## config.mk

```make
export PLATFORM = asap7
export DESIGN_NAME = lsuc_uart_rx
export DESIGN_NICKNAME = d
export VERILOG_FILES = /design/src/rtl/lsuc_uart_rx.sv
export SDC_FILE = /design/constraint.sdc
export NUM_CORES = 1
export LEC_CHECK = 0
export ABC_AREA = 0
export BUFFER_PORTS_ARGS = -buffer_cell BUFx2_ASAP7_75t_R
export CAP_MARGIN = 5
export CORE_ASPECT_RATIO = 1.5
export CORE_MARGIN = 0.5
export CORE_UTILIZATION = 50
export CORNER = TC
export CTS_CLUSTER_SIZE = 28
export DETAILED_ROUTE_END_ITERATION = 10
export GPL_TIMING_DRIVEN = 0
export PLACE_DENSITY = 0.7
export SETUP_SLACK_MARGIN = 2.0
export SLEW_MARGIN = 40
export SYNTH_ARGS = -nofsm -noshare
export SYNTH_HDL_FRONTEND = slang
export SYNTH_SLANG_ARGS = --single-unit
export TNS_END_PERCENT = 50
```

## constraint.sdc

```tcl
# times in ps, capacitances in fF
create_clock -name clk -period 360 [get_ports clk]
set_input_delay 72 -clock clk [delete_from_list [all_inputs] [get_ports clk]]
set_output_delay 72 -clock clk [all_outputs]
set_load 5 [all_outputs]
```

## src/rtl/lsuc_uart_rx.sv

```systemverilog
// lsuc_uart_rx -- 8N1 serial receiver with a hold-until-read byte register.
//
// Recovers frames from the asynchronous rx pin. The start bit is verified at
// mid-bit. Data bits are sampled at mid-bit, LSB first. A high stop bit
// delivers the byte and a low stop bit reports a framing error.
//
// Parameters:
//   CLKS_PER_BIT  clock cycles per serial bit (>= 4)
// Ports:
//   clk           system clock
//   reset         synchronous active-high reset
//   rx            asynchronous serial input, idle high
//   rx_data       last delivered byte
//   rx_valid      rx_data holds an unread byte
//   rx_read       single-cycle pulse consuming rx_data
//   rx_overrun    sticky: a byte arrived while rx_valid was already high
//   rx_frame_err  one-cycle pulse: stop bit sampled low
//   rx_busy       receiver FSM is not idle
`timescale 1ns/1ps

module lsuc_uart_rx #(
    parameter int unsigned CLKS_PER_BIT = 278
) (
    input  logic       clk,
    input  logic       reset,
    input  logic       rx,
    output logic [7:0] rx_data,
    output logic       rx_valid,
    input  logic       rx_read,
    output logic       rx_overrun,
    output logic       rx_frame_err,
    output logic       rx_busy
);

    localparam int unsigned H  = CLKS_PER_BIT / 2;
    localparam int unsigned CW = $clog2(CLKS_PER_BIT);
    localparam logic [CW-1:0] CNT_HALF = CW'(H - 1);
    localparam logic [CW-1:0] CNT_LAST = CW'(CLKS_PER_BIT - 1);

    typedef enum logic [2:0] {
        S_IDLE,
        S_START,
        S_DATA,
        S_STOP,
        S_WAIT_IDLE
    } state_e;

    logic          rx_meta_q, rx_s_q;
    logic [1:0]    settle_q;
    logic          armed_q;
    state_e        state_q, state_d;
    logic [CW-1:0] cnt_q, cnt_d;
    logic [2:0]    idx_q, idx_d;
    logic [7:0]    shift_q, shift_d;
    logic [7:0]    data_q, data_d;
    logic          valid_q, valid_d;
    logic          overrun_q, overrun_d;
    logic          ferr_q, ferr_d;
    logic          busy_q, busy_d;
    logic          deliver;

    // The synchronizer resets to idle-high, so right after reset a line that
    // is already low would look like a fresh falling edge. Reception is only
    // armed once rx_s has carried a real post-reset sample that is high. This
    // stops a frame interrupted by reset from being picked up mid-way.
    always_ff @(posedge clk) begin
        if (reset) begin
            rx_meta_q <= 1'b1;
            rx_s_q    <= 1'b1;
            settle_q  <= '0;
            armed_q   <= 1'b0;
        end else begin
            rx_meta_q <= rx;
            rx_s_q    <= rx_meta_q;
            settle_q  <= {settle_q[0], 1'b1};
            if (settle_q[1] && rx_s_q) begin
                armed_q <= 1'b1;
            end
        end
    end

    always_ff @(posedge clk) begin
        if (reset) begin
            state_q   <= S_IDLE;
            cnt_q     <= '0;
            idx_q     <= '0;
            shift_q   <= '0;
            data_q    <= '0;
            valid_q   <= 1'b0;
            overrun_q <= 1'b0;
            ferr_q    <= 1'b0;
            busy_q    <= 1'b0;
        end else begin
            state_q   <= state_d;
            cnt_q     <= cnt_d;
            idx_q     <= idx_d;
            shift_q   <= shift_d;
            data_q    <= data_d;
            valid_q   <= valid_d;
            overrun_q <= overrun_d;
            ferr_q    <= ferr_d;
            busy_q    <= busy_d;
        end
    end

    always_comb begin
        state_d   = state_q;
        cnt_d     = cnt_q;
        idx_d     = idx_q;
        shift_d   = shift_q;
        data_d    = data_q;
        valid_d   = valid_q;
        overrun_d = overrun_q;
        ferr_d    = 1'b0;
        deliver   = 1'b0;

        unique case (state_q)
            S_IDLE: begin
                if (armed_q && !rx_s_q) begin
                    state_d = S_START;
                    cnt_d   = '0;
                end
            end
            S_START: begin
                if (cnt_q == CNT_HALF) begin
                    cnt_d = '0;
                    if (!rx_s_q) begin
                        state_d = S_DATA;
                        idx_d   = '0;
                    end else begin
                        state_d = S_IDLE;
                    end
                end else begin
                    cnt_d = cnt_q + 1'b1;
                end
            end
            S_DATA: begin
                if (cnt_q == CNT_LAST) begin
                    cnt_d   = '0;
                    shift_d = {rx_s_q, shift_q[7:1]};
                    if (idx_q == 3'd7) begin
                        state_d = S_STOP;
                    end else begin
                        idx_d = idx_q + 3'd1;
                    end
                end else begin
                    cnt_d = cnt_q + 1'b1;
                end
            end
            S_STOP: begin
                if (cnt_q == CNT_LAST) begin
                    cnt_d = '0;
                    if (rx_s_q) begin
                        deliver = 1'b1;
                        state_d = S_IDLE;
                    end else begin
                        ferr_d  = 1'b1;
                        state_d = S_WAIT_IDLE;
                    end
                end else begin
                    cnt_d = cnt_q + 1'b1;
                end
            end
            S_WAIT_IDLE: begin
                if (rx_s_q) begin
                    state_d = S_IDLE;
                end
            end
            default: state_d = S_IDLE;
        endcase

        // A read consumes the byte; a simultaneous delivery then re-fills it,
        // so delivery takes priority over the read for rx_valid.
        if (rx_read && valid_q) begin
            valid_d   = 1'b0;
            overrun_d = 1'b0;
        end
        if (deliver) begin
            data_d  = shift_q;
            valid_d = 1'b1;
            if (valid_q && !rx_read) begin
                overrun_d = 1'b1;
            end
        end

        busy_d = (state_d != S_IDLE);
    end

    assign rx_data      = data_q;
    assign rx_valid     = valid_q;
    assign rx_overrun   = overrun_q;
    assign rx_frame_err = ferr_q;
    assign rx_busy      = busy_q;

endmodule
```

-- Word level (Yosys, flattened, before mapping)
Index checks and enable logic that the tools add are counted.
- bitwise operators: 2
- muxes and demuxes: 28
- equal/unequal tests: 12
- add/subtract/negate cells: 2
- reductions and logical operators: 16
- operators by type and width (kind ; number):
    two-way mux 3 bit ; 11
    two-way mux 9 bit ; 3
    case mux 9 bit (3 select lines) ; 1
    case mux 3 bit (5 select lines) ; 1
    two-way mux 1 bit ; 10
    inequality test 2 bit, second input constant ; 5
    adder 9 x 1 -> 9 bit, second input constant ; 1
    == test 9 x 8 -> 1 bit, second input constant ; 1
    == test 9 bit, second input constant ; 1
    == test 3 x 2 -> 1 bit, second input constant ; 2
    == test 3 bit, second input constant ; 2
    case mux 3 bit (2 select lines) ; 1
    nonzero test 3 bit ; 2
    AND reduction 5 bit ; 1
    logical AND 1 bit ; 4
    AND reduction 2 bit ; 2
    nonzero test 2 bit ; 2
    adder 3 x 1 -> 3 bit, second input constant ; 1
    == test 3 x 1 -> 1 bit, second input constant ; 1
    zero test 3 bit ; 1
    OR reduction 3 bit ; 1
    zero test 1 bit ; 2
    two-way mux 2 bit ; 1
    inverter 1 bit ; 2
    OR reduction 2 bit ; 1
- word-level logic and storage cells: 74
- flip-flop bits (word level): 40
- output and inout port bits: 12

-- Depth between registers and ports, before layout
Gate-level depths: netlist of run 1.
- word-level depth: 5
- depth in mapped cells: 7

-- Least setup slack after synthesis of run 1
OpenSTA, ideal clock, no wires.
- path type: reg2reg
- start point: register cnt_q[5]
- end point: register data_q[2], in the netlist rx_data[2]
- period minus slack after synthesis: 274.7 ps
- arrival time: 254.6 ps
- path slack: 85.3 ps
- setup time: 20.1 ps
- cell stages (with the launch flop): 8
- data required time: 339.9 ps
- cell sequence: DFFHQNx1 -> NAND2x1 -> OR5x1 -> OR4x1 -> BUFx6f -> BUFx12f -> NAND2x1 -> OA211x2
- cells in the longest elaborated chain, start to end: 3
- RTL lines (item ; RTL line ; source):
    from (decl) ; 52 ; logic [CW-1:0] cnt_q, cnt_d;
    from (signal assigned) ; 95 ; cnt_q <= cnt_d;
    == test 9 bit ; 151 ; if (cnt_q == CNT_LAST) begin
    two-way mux 1 bit ; 151 ;
    two-way mux 1 bit ; 117 ; unique case (state_q)
    to (signal assigned) ; 98 ; data_q <= data_d;
    to (decl) ; 55 ; logic [7:0] data_q, data_d;
Every way passes these cells.
A chain may end at the register's enable or synchronous reset.

-- Worst setup path after layout of run 1
- start point: register cnt_q[1]
- end point: register idx_q[1]
- cells in the longest elaborated chain, start to end: 3
- elaborated cells on any way between the ends: 5
- classes of those cells: 4 x eq/ne; 1 x reduce/logical
- RTL lines (item ; RTL line ; source):
    == test 9 bit or == test 9 x 8 -> 1 bit (tied branches) ; 138, 125 ;
    inequality test 2 bit (no line) ; - ;
    AND reduction 5 bit (no line) (*) ; - ;
    to (signal assigned) ; 96 ; idx_q <= idx_d;
    to (decl) ; 53 ; logic [2:0] idx_q, idx_d;
Mark *: on every way between the ends. The rest lies on a longest branch, timed or not.

==> results of run 1 <==
## synth_stat cells (2+ instances only)
cell type	number	area (µm²)
AND5x1	6	0.700
NAND2x1	16	1.40
AO21x1	5	0.437
INVx1	37	1.62
OR5x1	3	0.350
OR4x1	4	0.408
XNOR2x2	2	0.321
OA211x2	19	2.22
AOI21x1	5	0.583
OR2x2	2	0.175
BUFx6f	3	0.437
DFFHQNx1	40	11.7
BUFx2	5	0.365
AND3x1	11	0.962
OR3x1	10	0.875
OA21x2	10	1.02
OA31x2	4	0.875
AND2x2	6	0.525
NOR2x1	10	0.875
AOI211x1	3	0.525
BUFx3	3	0.262
## power groups by stage
stage | registers, mW | logic (mW) | clock network, mW
6_report | 0.131 | 0.00772 | 0.0993
5_1_grt | 0.131 | 0.00811 | 0.104
3_3_place_gp | 0.137 | 0.00771 | 0
3_5_place_dp | 0.137 | 0.00769 | 0
2_1_floorplan | 0.137 | 0.00605 | 0
4_1_cts | 0.131 | 0.00774 | 0.100
## stage by stage
stage,hold slack (ps),worst slack (ps),area [µm²],util,std cells
global route,26.1,53.7,32.5,0.579,305
CTS,27.6,65.0,32.5,0.579,305
finish,29.5,65.4,32.5,0.579,305
detailed placement,46.4,68.4,31.4,0.560,297
global placement,46.4,70.2,31.4,0.560,297
floorplan,45.7,85.3,28.4,-,215
## cell usage in the layout (no fill, tap or decap)
cell type	n
AO221x1	1
BUFx12f	1
OR4x1	4
AO22x1	1
AOI221x1	1
NAND2x1	16
OR5x1	3
OA31x2	4
BUFx3	3
AOI22x1	1
OA22x2	1
OR3x1	10
BUFx24	1
BUFx2	24
AND3x1	11
AND2x2	6
AOI21x1	5
OA211x2	19
OA21x2	10
AO21x1	5
OR2x2	2
AND5x1	6
DFFHQNx1	40
BUFx6f	3
AND4x1	1
XNOR2x2	2
AO31x2	1
AOI211x1	3
INVx3	1
OR5x2	1
INVx1	37
NOR2x1	10
OR3x2	1
BUFx10	1
OR2x6	1
## path summary, 6_finish.rpt
path                 to  depth (start not counted)
min reg2reg      rx_s_q                          1
max reg2reg    idx_q[1]                          6
min          rx_overrun                          2
max            idx_q[1]                          6
## layout make-up
cell class	instances	share of cell area
inverters	37	0.0499
clock inverters	1	0.00225
plain buffers	12	0.0409
repair buffers	14	0.0314
flip-flops and latches	40	0.359
well taps	68	0.0611
multi-input cells	126	0.424
clock buffers	7	0.0310
## layer usage
metal | share of wire | GRT usage
M7 | 0 | 0
M6 | 0 | 0
M5 | 0.017 | 0.0232
M4 | 0.035 | 0.0204
M3 | 0.57 | 0.199
M2 | 0.37 | 0.173
## cells by family after synthesis
group	share of synthesized area
AOI/OAI and AO/OA	0.235
xor gates and xnor gates	0.0113
buffers and inverters	0.104
DFF	0.411
and+or+nand+nor	0.239
## worst max-delay path: stages, from the launching register on
cell,delay (ps)
DFFHQNx1,82
INVx1,28
OR5x1,50
BUFx3,28
NOR2x1,31
OA211x2,36
OA211x2,25
## state kept, by name, summed over array words and instances, names as in the netlist, 2 cells and up
register,count
rx_data,8
shift_q,8
cnt_q,9
idx_q,3
settle_q,2
state_q,3
==> results.yml, run 1 <==
run_status:
  status: "finished, final reports clean"
place:
  routabilityCongestion: 0.517
  port_buffers: 14
  dpl.hpwl_um: 345
detailed_routing:
  wl_m2_um: 172
  drc: 0
  wl_per_cell_um: 1.51
  dr.pass1.iters: 3
  vias: 1884
  wl_m4_um: 16
  drt-vias-per-instance: 6.18
  wl_m3_um: 264
  drt_iter0_drc: 25
  routed_wl_um: 462
  ant_nets: 0
power_and_ir_drop:
  p_per_area_mw_per_mm2: 7350
  p_comb_frac: 0.032
  power.leakage_nw: 31.7
  power_frac_seq: 0.551
  p_sw_mw: 0.0504
  power.internal_mw: 0.188
  switching_share: 0.211
  design_power_total_mw: 0.238
  p_clk_frac: 0.417
  max-vdd-ir-drop_mv: 1.82
worst_setup_path:
  worst_ep_arrival_time_ps: 337
  reg2reg_slack_ps: 65
  start_kind: "register"
  end_kind: "register"
  required_ps: 403
  reg2reg_from: "cnt_q[1]"
  worstSetupStartpoint: "cnt_q[1]"
  critPathKind: "reg2reg"
  crit_path_max_fanout: 9
yosys:
  syn_area_um2: 28.4
  synth-async-reset-ratio: 0
  ys_warn_count: 1
  synth.avg_cell_area_um2: 0.132
  synthCells: 215
  ys_ff_latch: 40
  synth_ff_type: "DFFHQNx1"
  ys_seq_area_frac: 0.411
  synth_cell_types: 32
  syn-num-nets: 219
global_routing:
  first_global_vias: 1774
  track_usage: 0.0866
  grt_max_degree: 14
  grt_pass1_wl_um: 792
  overflow: 0
sta:
  finalHoldViolations: 0
  worst_slew_pin_slew_ps: 66.1
  fmax_mhz: 3390
  rsz0062_at_grt: "false"
  finalMaxSlewViolations: 0
  fin_crit_ps: 295
  finalCritPeriodShare: 0.818
  fin_worst_skew_ps: 5.59
  setup_tns_ps: 0
  slew-limit-headroom: 0.793
  setup_viol: 0
floorplanning:
  ioPinCount: 16
  core_um2: 56.0
  die_area_um2: 73.1
  die_x_um: 7.15
  initial_core_util: 0.507
  die_h_um: 10.2
  row_count: 34
clock_tree:
  clock_sinks: 40
  cts-root-buf: "BUFx2"
  cts_buffers: 5
  clk_pin_slew_ps: 39
  clock_latency_ps: 55
  clk_path_buf_depth: 2
  cts_setup_buffers: 0
  cts_resized: 0
  htree_levels: 2
  tritoncts: "done"
  holdBufCountCts: 0
run:
  max_cap_viol_count: 0
finish:
  syn2layout_area_growth_pct: 14.4
  drive_gt1_frac: 0.346
  register_area_um2: 11.7
  nets: 240
  multi_input_area_um2: 13.8
  fillers: 310
  diodes: 0
min_path:
  hp-class: "in2reg"
  min_from: "rx_read"
Note: power is estimated with default switching activity, not from simulation.
==> run 2, diff against run 1 <==
- clock period: 360 -> 300 ps (I/O delays scaled with it)
==> run 2 against run 1 <==
Against the previous run:
- sequential share of layout area barely moved
- global-route usage did not move
- core utilization about the same
- critical path type unchanged
==> results.yml, run 2 (synthesis results as in run 1) <==
clock_tree:
  htree_levels: 2
  clk_path_buf_depth: 2
  cts-root-buf: "BUFx2"
  cts_buffers: 5
  tritoncts: "done"
  clock_sinks: 40
  clk_pin_slew_ps: 36
  clock_latency_ps: 54
floorplanning:
  row_count: 34
  ioPinCount: 16
  core_um2: 56.0
  die_h_um: 10.2
  initial_core_util: 0.507
  die_area_um2: 73.1
  die_x_um: 7.15
worst_setup_path:
  reg2reg_from: "cnt_q[5]"
  required_ps: 344
  cp_common_cell: "NAND2x1"
  critPathBufInv: 2
  cp_slowest_cell: "DFFHQNx1"
  rr_worst_depth: 7
  end_kind: "register"
  critPathKind: "reg2reg"
  reg2reg_slack_ps: 11
  timing.rr.end: "rx_data[2]"
  cp_cell_sequence: "NAND2x1 -> OR5x1 -> OR4x1 -> BUFx6f -> BUFx12f -> NAND2x1 -> OA211x2"
  worst_ep_arrival_time_ps: 333
  start_kind: "register"
  crit_path_max_fanout: 10
  critPathTopFamily: "simple AND/OR/NAND/NOR gates"
  cp_slowest_stage_delay_ps: 79
detailed_routing:
  drt-vias-per-instance: 6.16
  wl_m2_um: 172
  wl_m3_um: 264
  wl_m4_um: 16
  dr.pass1.iters: 3
  routed_wl_um: 461
  vias: 1879
  wl_per_cell_um: 1.51
  drc: 0
  drt_iter0_drc: 25
  ant_nets: 0
sta:
  fin_crit_ps: 289
  setup_viol: 0
  rsz0062_at_grt: "false"
  fmax_mhz: 3460
  hold-worst-slack_ps: 17.5
  finalCritPeriodShare: 0.963
  setup_tns_ps: 0
  fin_worst_skew_ps: 5.58
  slew-limit-headroom: 0.793
  finalHoldViolations: 0
  worst_slew_pin_slew_ps: 66.1
  finalMaxSlewViolations: 0
finish:
  multi_input_area_um2: 13.8
  postLayoutCellArea_um2: 32.5
  nets: 240
  drive_gt1_frac: 0.350
  layout_common_cells: "DFFHQNx1, INVx1, BUFx2, OA211x2, NAND2x1"
  regMostFlops: "cnt_q"
  mostFrequentLayoutCell: "DFFHQNx1"
  register_area_um2: 11.7
  stdcell_count: 305
  fillers: 311
  diodes: 0
  largest_register_ff_count: 9
  syn2layout_area_growth_pct: 14.4
place:
  dpl.hpwl_um: 345
  dp_cells: 297
  port_buffers: 14
  placed_area_um2: 31.4
  routabilityCongestion: 0.517
power_and_ir_drop:
  p_comb_frac: 0.032
  p_sw_mw: 0.0603
  power_frac_seq: 0.551
  switching_share: 0.211
  power.leakage_nw: 31.7
  power.internal_mw: 0.226
  p_per_area_mw_per_mm2: 8810
  p_clk_frac: 0.416
  max-vdd-ir-drop_mv: 2.18
global_routing:
  overflow: 0
  track_usage: 0.0866
  grt_max_degree: 14
  grt_pass1_wl_um: 792
  first_global_vias: 1774
min_path:
  hp-class: "in2reg"
  worst_hold_path.endpoint: "rx_overrun"
  min_from: "rx_read"
  holdPathStages: 2
run_status:
  status: "finished, final reports clean"
run:
  max_cap_viol_count: 0
==> run 2: final cells by class <==
| cell class | count | area share |
|---|---|---|
| Sequential cell | 40 | 0.360 |
| Buffer | 12 | 0.0409 |
| Inverter | 37 | 0.0498 |
| Tap cell | 68 | 0.0611 |
| Clock buffer | 7 | 0.0310 |
| Timing Repair Buffer | 14 | 0.0314 |
| Clock inverter | 1 | 0.00225 |
| Multi-Input combinational cell | 126 | 0.424 |
==> run 2: worst max path at each step <==
stage | cells after the start | endpoint | slack (ps) | from
finish | 7 | rx_data[2] | 11 | cnt_q[5]
global route | 7 | rx_data[2] | 2 | cnt_q[5]
CTS | 6 | idx_q[1] | 5 | cnt_q[1]
detailed placement | 6 | idx_q[1] | 8 | cnt_q[1]
global placement | 6 | idx_q[1] | 10 | cnt_q[1]
floorplan | 7 | rx_data[2] | 25 | cnt_q[5]
==> run 2: per-stage QoR <==
stage	setup slack [ps]	utilization	power, mW
2_1_floorplan	25.3	-	0.172
3_3_place_gp	10.2	0.560	0.174
3_5_place_dp	8.40	0.560	0.174
4_1_cts	4.97	0.579	0.287
5_1_grt	2.04	0.580	0.292
6_report	11.2	0.580	0.286
==> run 2: per-layer routing <==
layer,up-vias,global-route usage,part of all wire
M1,785,-,-
M2,1023,0.173,0.37
M3,58,0.199,0.57
M4,13,0.0204,0.035
M5,0,0.0232,0.017
M6,0,0,0
M7,-,0,0
==> run 2: repair_timing <==
item                                    in CTS  in global routing
hold buffers                                 0                  0
setup buffers                                0                  0
endpoints found under the setup margin       0                  2
resized for setup                            0                  1
==> run 2: power by group through the flow <==
stage / combinational [mW] / sequential (mW) / clock [mW]
floorplan: 0.00725 / 0.165 / 0
global placement: 0.00924 / 0.165 / 0
detailed placement: 0.00923 / 0.165 / 0
CTS: 0.00929 / 0.158 / 0.120
global route: 0.00973 / 0.158 / 0.124
finish: 0.00926 / 0.158 / 0.119
==> run 3, diff against run 2 <==
- ABC_AREA: 0 -> 1
- CAP_MARGIN: 5 -> 20
==> run 3 against run 2 <==
Against the previous run:
- fmax grew 1.7%
- largest cell class unchanged
- highest routed layer unchanged
- die area grew 11%
- global-route usage shrank 1.1 points
==> results.yml, run 3 <==
detailed_routing:
  dr.pass1.iters: 2
  wl_m2_um: 176
  drt-vias-per-instance: 5.42
  wl_m3_um: 249
  drc: 0
  drt_iter0_drc: 25
  vias: 1843
  ant_nets: 0
  wl_per_cell_um: 1.33
  wl_m4_um: 15
  routed_wl_um: 451
global_routing:
  overflow: 0
  first_global_vias: 1781
  track_usage: 0.0758
  grt_pass1_wl_um: 770
  grt_max_degree: 14
finish:
  mostFrequentLayoutCell: "INVx1"
  layout_common_cells: "INVx1, DFFHQNx1, AOI21x1, BUFx2, OAI21x1"
  fillers: 364
  diodes: 0
  regMostFlops: "cnt_q"
  postLayoutCellArea_um2: 35.7
  register_area_um2: 11.7
  syn2layout_area_growth_pct: 11.8
  multi_input_area_um2: 16.9
  stdcell_count: 340
  largest_register_ff_count: 9
  nets: 271
  drive_gt1_frac: 0.295
yosys:
  ys_seq_area_frac: 0.365
  ys_warn_count: 1
  syn-num-nets: 250
  yosys.area.top_type: "DFFHQNx1"
  synth_top_cell_area_share: 0.365
  ys_ff_latch: 40
  synth.avg_cell_area_um2: 0.130
  synth_ff_type: "DFFHQNx1"
  synth-async-reset-ratio: 0
  syn_area_um2: 31.9
  synthMostInstantiatedCell: "INVx1"
  synth_cell_types: 25
  synth_area_leaders: "DFFHQNx1, AOI21x1, OAI21x1"
  synthCells: 246
  synth_common_cells: "INVx1, DFFHQNx1, AOI21x1"
sta:
  fin_worst_skew_ps: 5.45
  setup_viol: 0
  rsz0062_at_grt: "false"
  finalMaxSlewViolations: 0
  finalCritPeriodShare: 0.946
  fin_crit_ps: 284
  fmax_mhz: 3520
  slew-limit-headroom: 0.784
  hold-worst-slack_ps: 20.3
  setup_tns_ps: 0
  finalHoldViolations: 0
  worst_slew_pin_slew_ps: 69.0
power_and_ir_drop:
  p_clk_frac: 0.329
  power.leakage_nw: 33.2
  power_frac_seq: 0.625
  design_power_total_mw: 0.252
  p_per_area_mw_per_mm2: 7070
  p_comb_frac: 0.047
  max-vdd-ir-drop_mv: 1.85
  switching_share: 0.257
  p_sw_mw: 0.0650
  power.internal_mw: 0.187
place:
  dpl.hpwl_um: 357
  port_buffers: 14
  routabilityCongestion: 0.489
  placed_area_um2: 35.1
  dp_cells: 332
clock_tree:
  cts_resized: 0
  clock_sinks: 40
  holdBufCountCts: 0
  cts_buffers: 5
  cts-root-buf: "BUFx2"
  cts_setup_buffers: 0
  tritoncts: "done"
  clock_latency_ps: 55
  clk_path_buf_depth: 2
  clk_pin_slew_ps: 40
  htree_levels: 2
worst_setup_path:
  reg2reg_slack_ps: 16
  cp_cell_sequence: "NAND2x2 -> NOR2x2 -> NAND2x2 -> NOR2x2 -> NAND2x2 -> NOR2x2 -> BUFx12f -> AOI21x1"
  end_kind: "register"
  timing.rr.end: "rx_data[6]"
  cp_slowest_stage_delay_ps: 77
  cp_slowest_cell: "DFFHQNx1"
  worst_ep_arrival_time_ps: 325
  crit_path_max_fanout: 10
  reg2reg_from: "cnt_q[5]"
  required_ps: 342
  rr_worst_depth: 8
  start_kind: "register"
  critPathKind: "reg2reg"
min_path:
  min_from: "rx"
  holdPathStages: 2
  hp-class: "in2reg"
  worst_hold_path.endpoint: "rx_meta_q"
floorplanning:
  core_um2: 63.0
  ioPinCount: 16
  die_area_um2: 81.2
  die_h_um: 10.8
  initial_core_util: 0.507
  die_x_um: 7.52
  row_count: 36
run:
  max_cap_viol_count: 0
run_status:
  status: "finished, final reports clean"
[run 3: power by group through the flow]
| stage | clock network, mW | logic [mW] | registers (mW) |
|---|---|---|---|
| final | 0.0829 | 0.0118 | 0.158 |
| after global routing | 0.0888 | 0.0124 | 0.158 |
| after CTS | 0.0847 | 0.0119 | 0.158 |
| after detailed placement | 0 | 0.0119 | 0.165 |
| after global placement | 0 | 0.0119 | 0.165 |
| after floorplan | 0 | 0.00996 | 0.165 |
[run 3: cell type report]
cell class,count,share of cell area
flip-flops and latches,40,0.327
multi-input cells,149,0.474
clock buffers,6,0.0135
inverters,47,0.0608
repair buffers,14,0.0286
plain buffers,10,0.0331
well taps,72,0.0588
clock inverters,2,0.00490
[run 3: worst max path at each step]
stage	slack (ps)	startpoint	end	depth (start not counted)
2_1_floorplan	42	cnt_q[5]	rx_data[0]	8
4_1_cts	17	cnt_q[5]	rx_data[6]	8
3_5_place_dp	21	cnt_q[5]	rx_data[6]	8
6_report	16	cnt_q[5]	rx_data[6]	8
3_3_place_gp	22	cnt_q[5]	rx_data[5]	8
5_1_grt	3	cnt_q[5]	rx_data[3]	8
[run 3: kinds of logic (layout without fill, tap and decap cells)]
logic type | after synthesis | count (layout) | synth area share
buffers and inverters | 57 | 79 | 0.105
xor gates and xnor gates | 4 | 4 | 0.0201
DFF | 40 | 40 | 0.365
and+or+nand+nor | 77 | 77 | 0.272
AOI/OAI and AO/OA | 68 | 68 | 0.237
[run 3: through the flow]
step / setup WS, ps / utilization
finish: 16.1 / 0.567
floorplan: 41.5 / -
global route: 2.95 / 0.567
CTS: 16.6 / 0.567
detailed placement: 21.2 / 0.556
global placement: 21.6 / 0.556
[run 3: layer usage]
metal,vias to the layer above,global-route usage,part of all wire
M1,818,-,-
M2,976,0.153,0.39
M3,34,0.171,0.55
M4,15,0.0209,0.033
M5,0,0.0207,0.020
M6,0,0,0
M7,-,0,0
[run 3: critical path: cells and delay by family, from the launching register on]
family	cells	cell delay, ps
compound gates	1	13
buf+inv	1	31
simple gates	6	144
flops	1	77
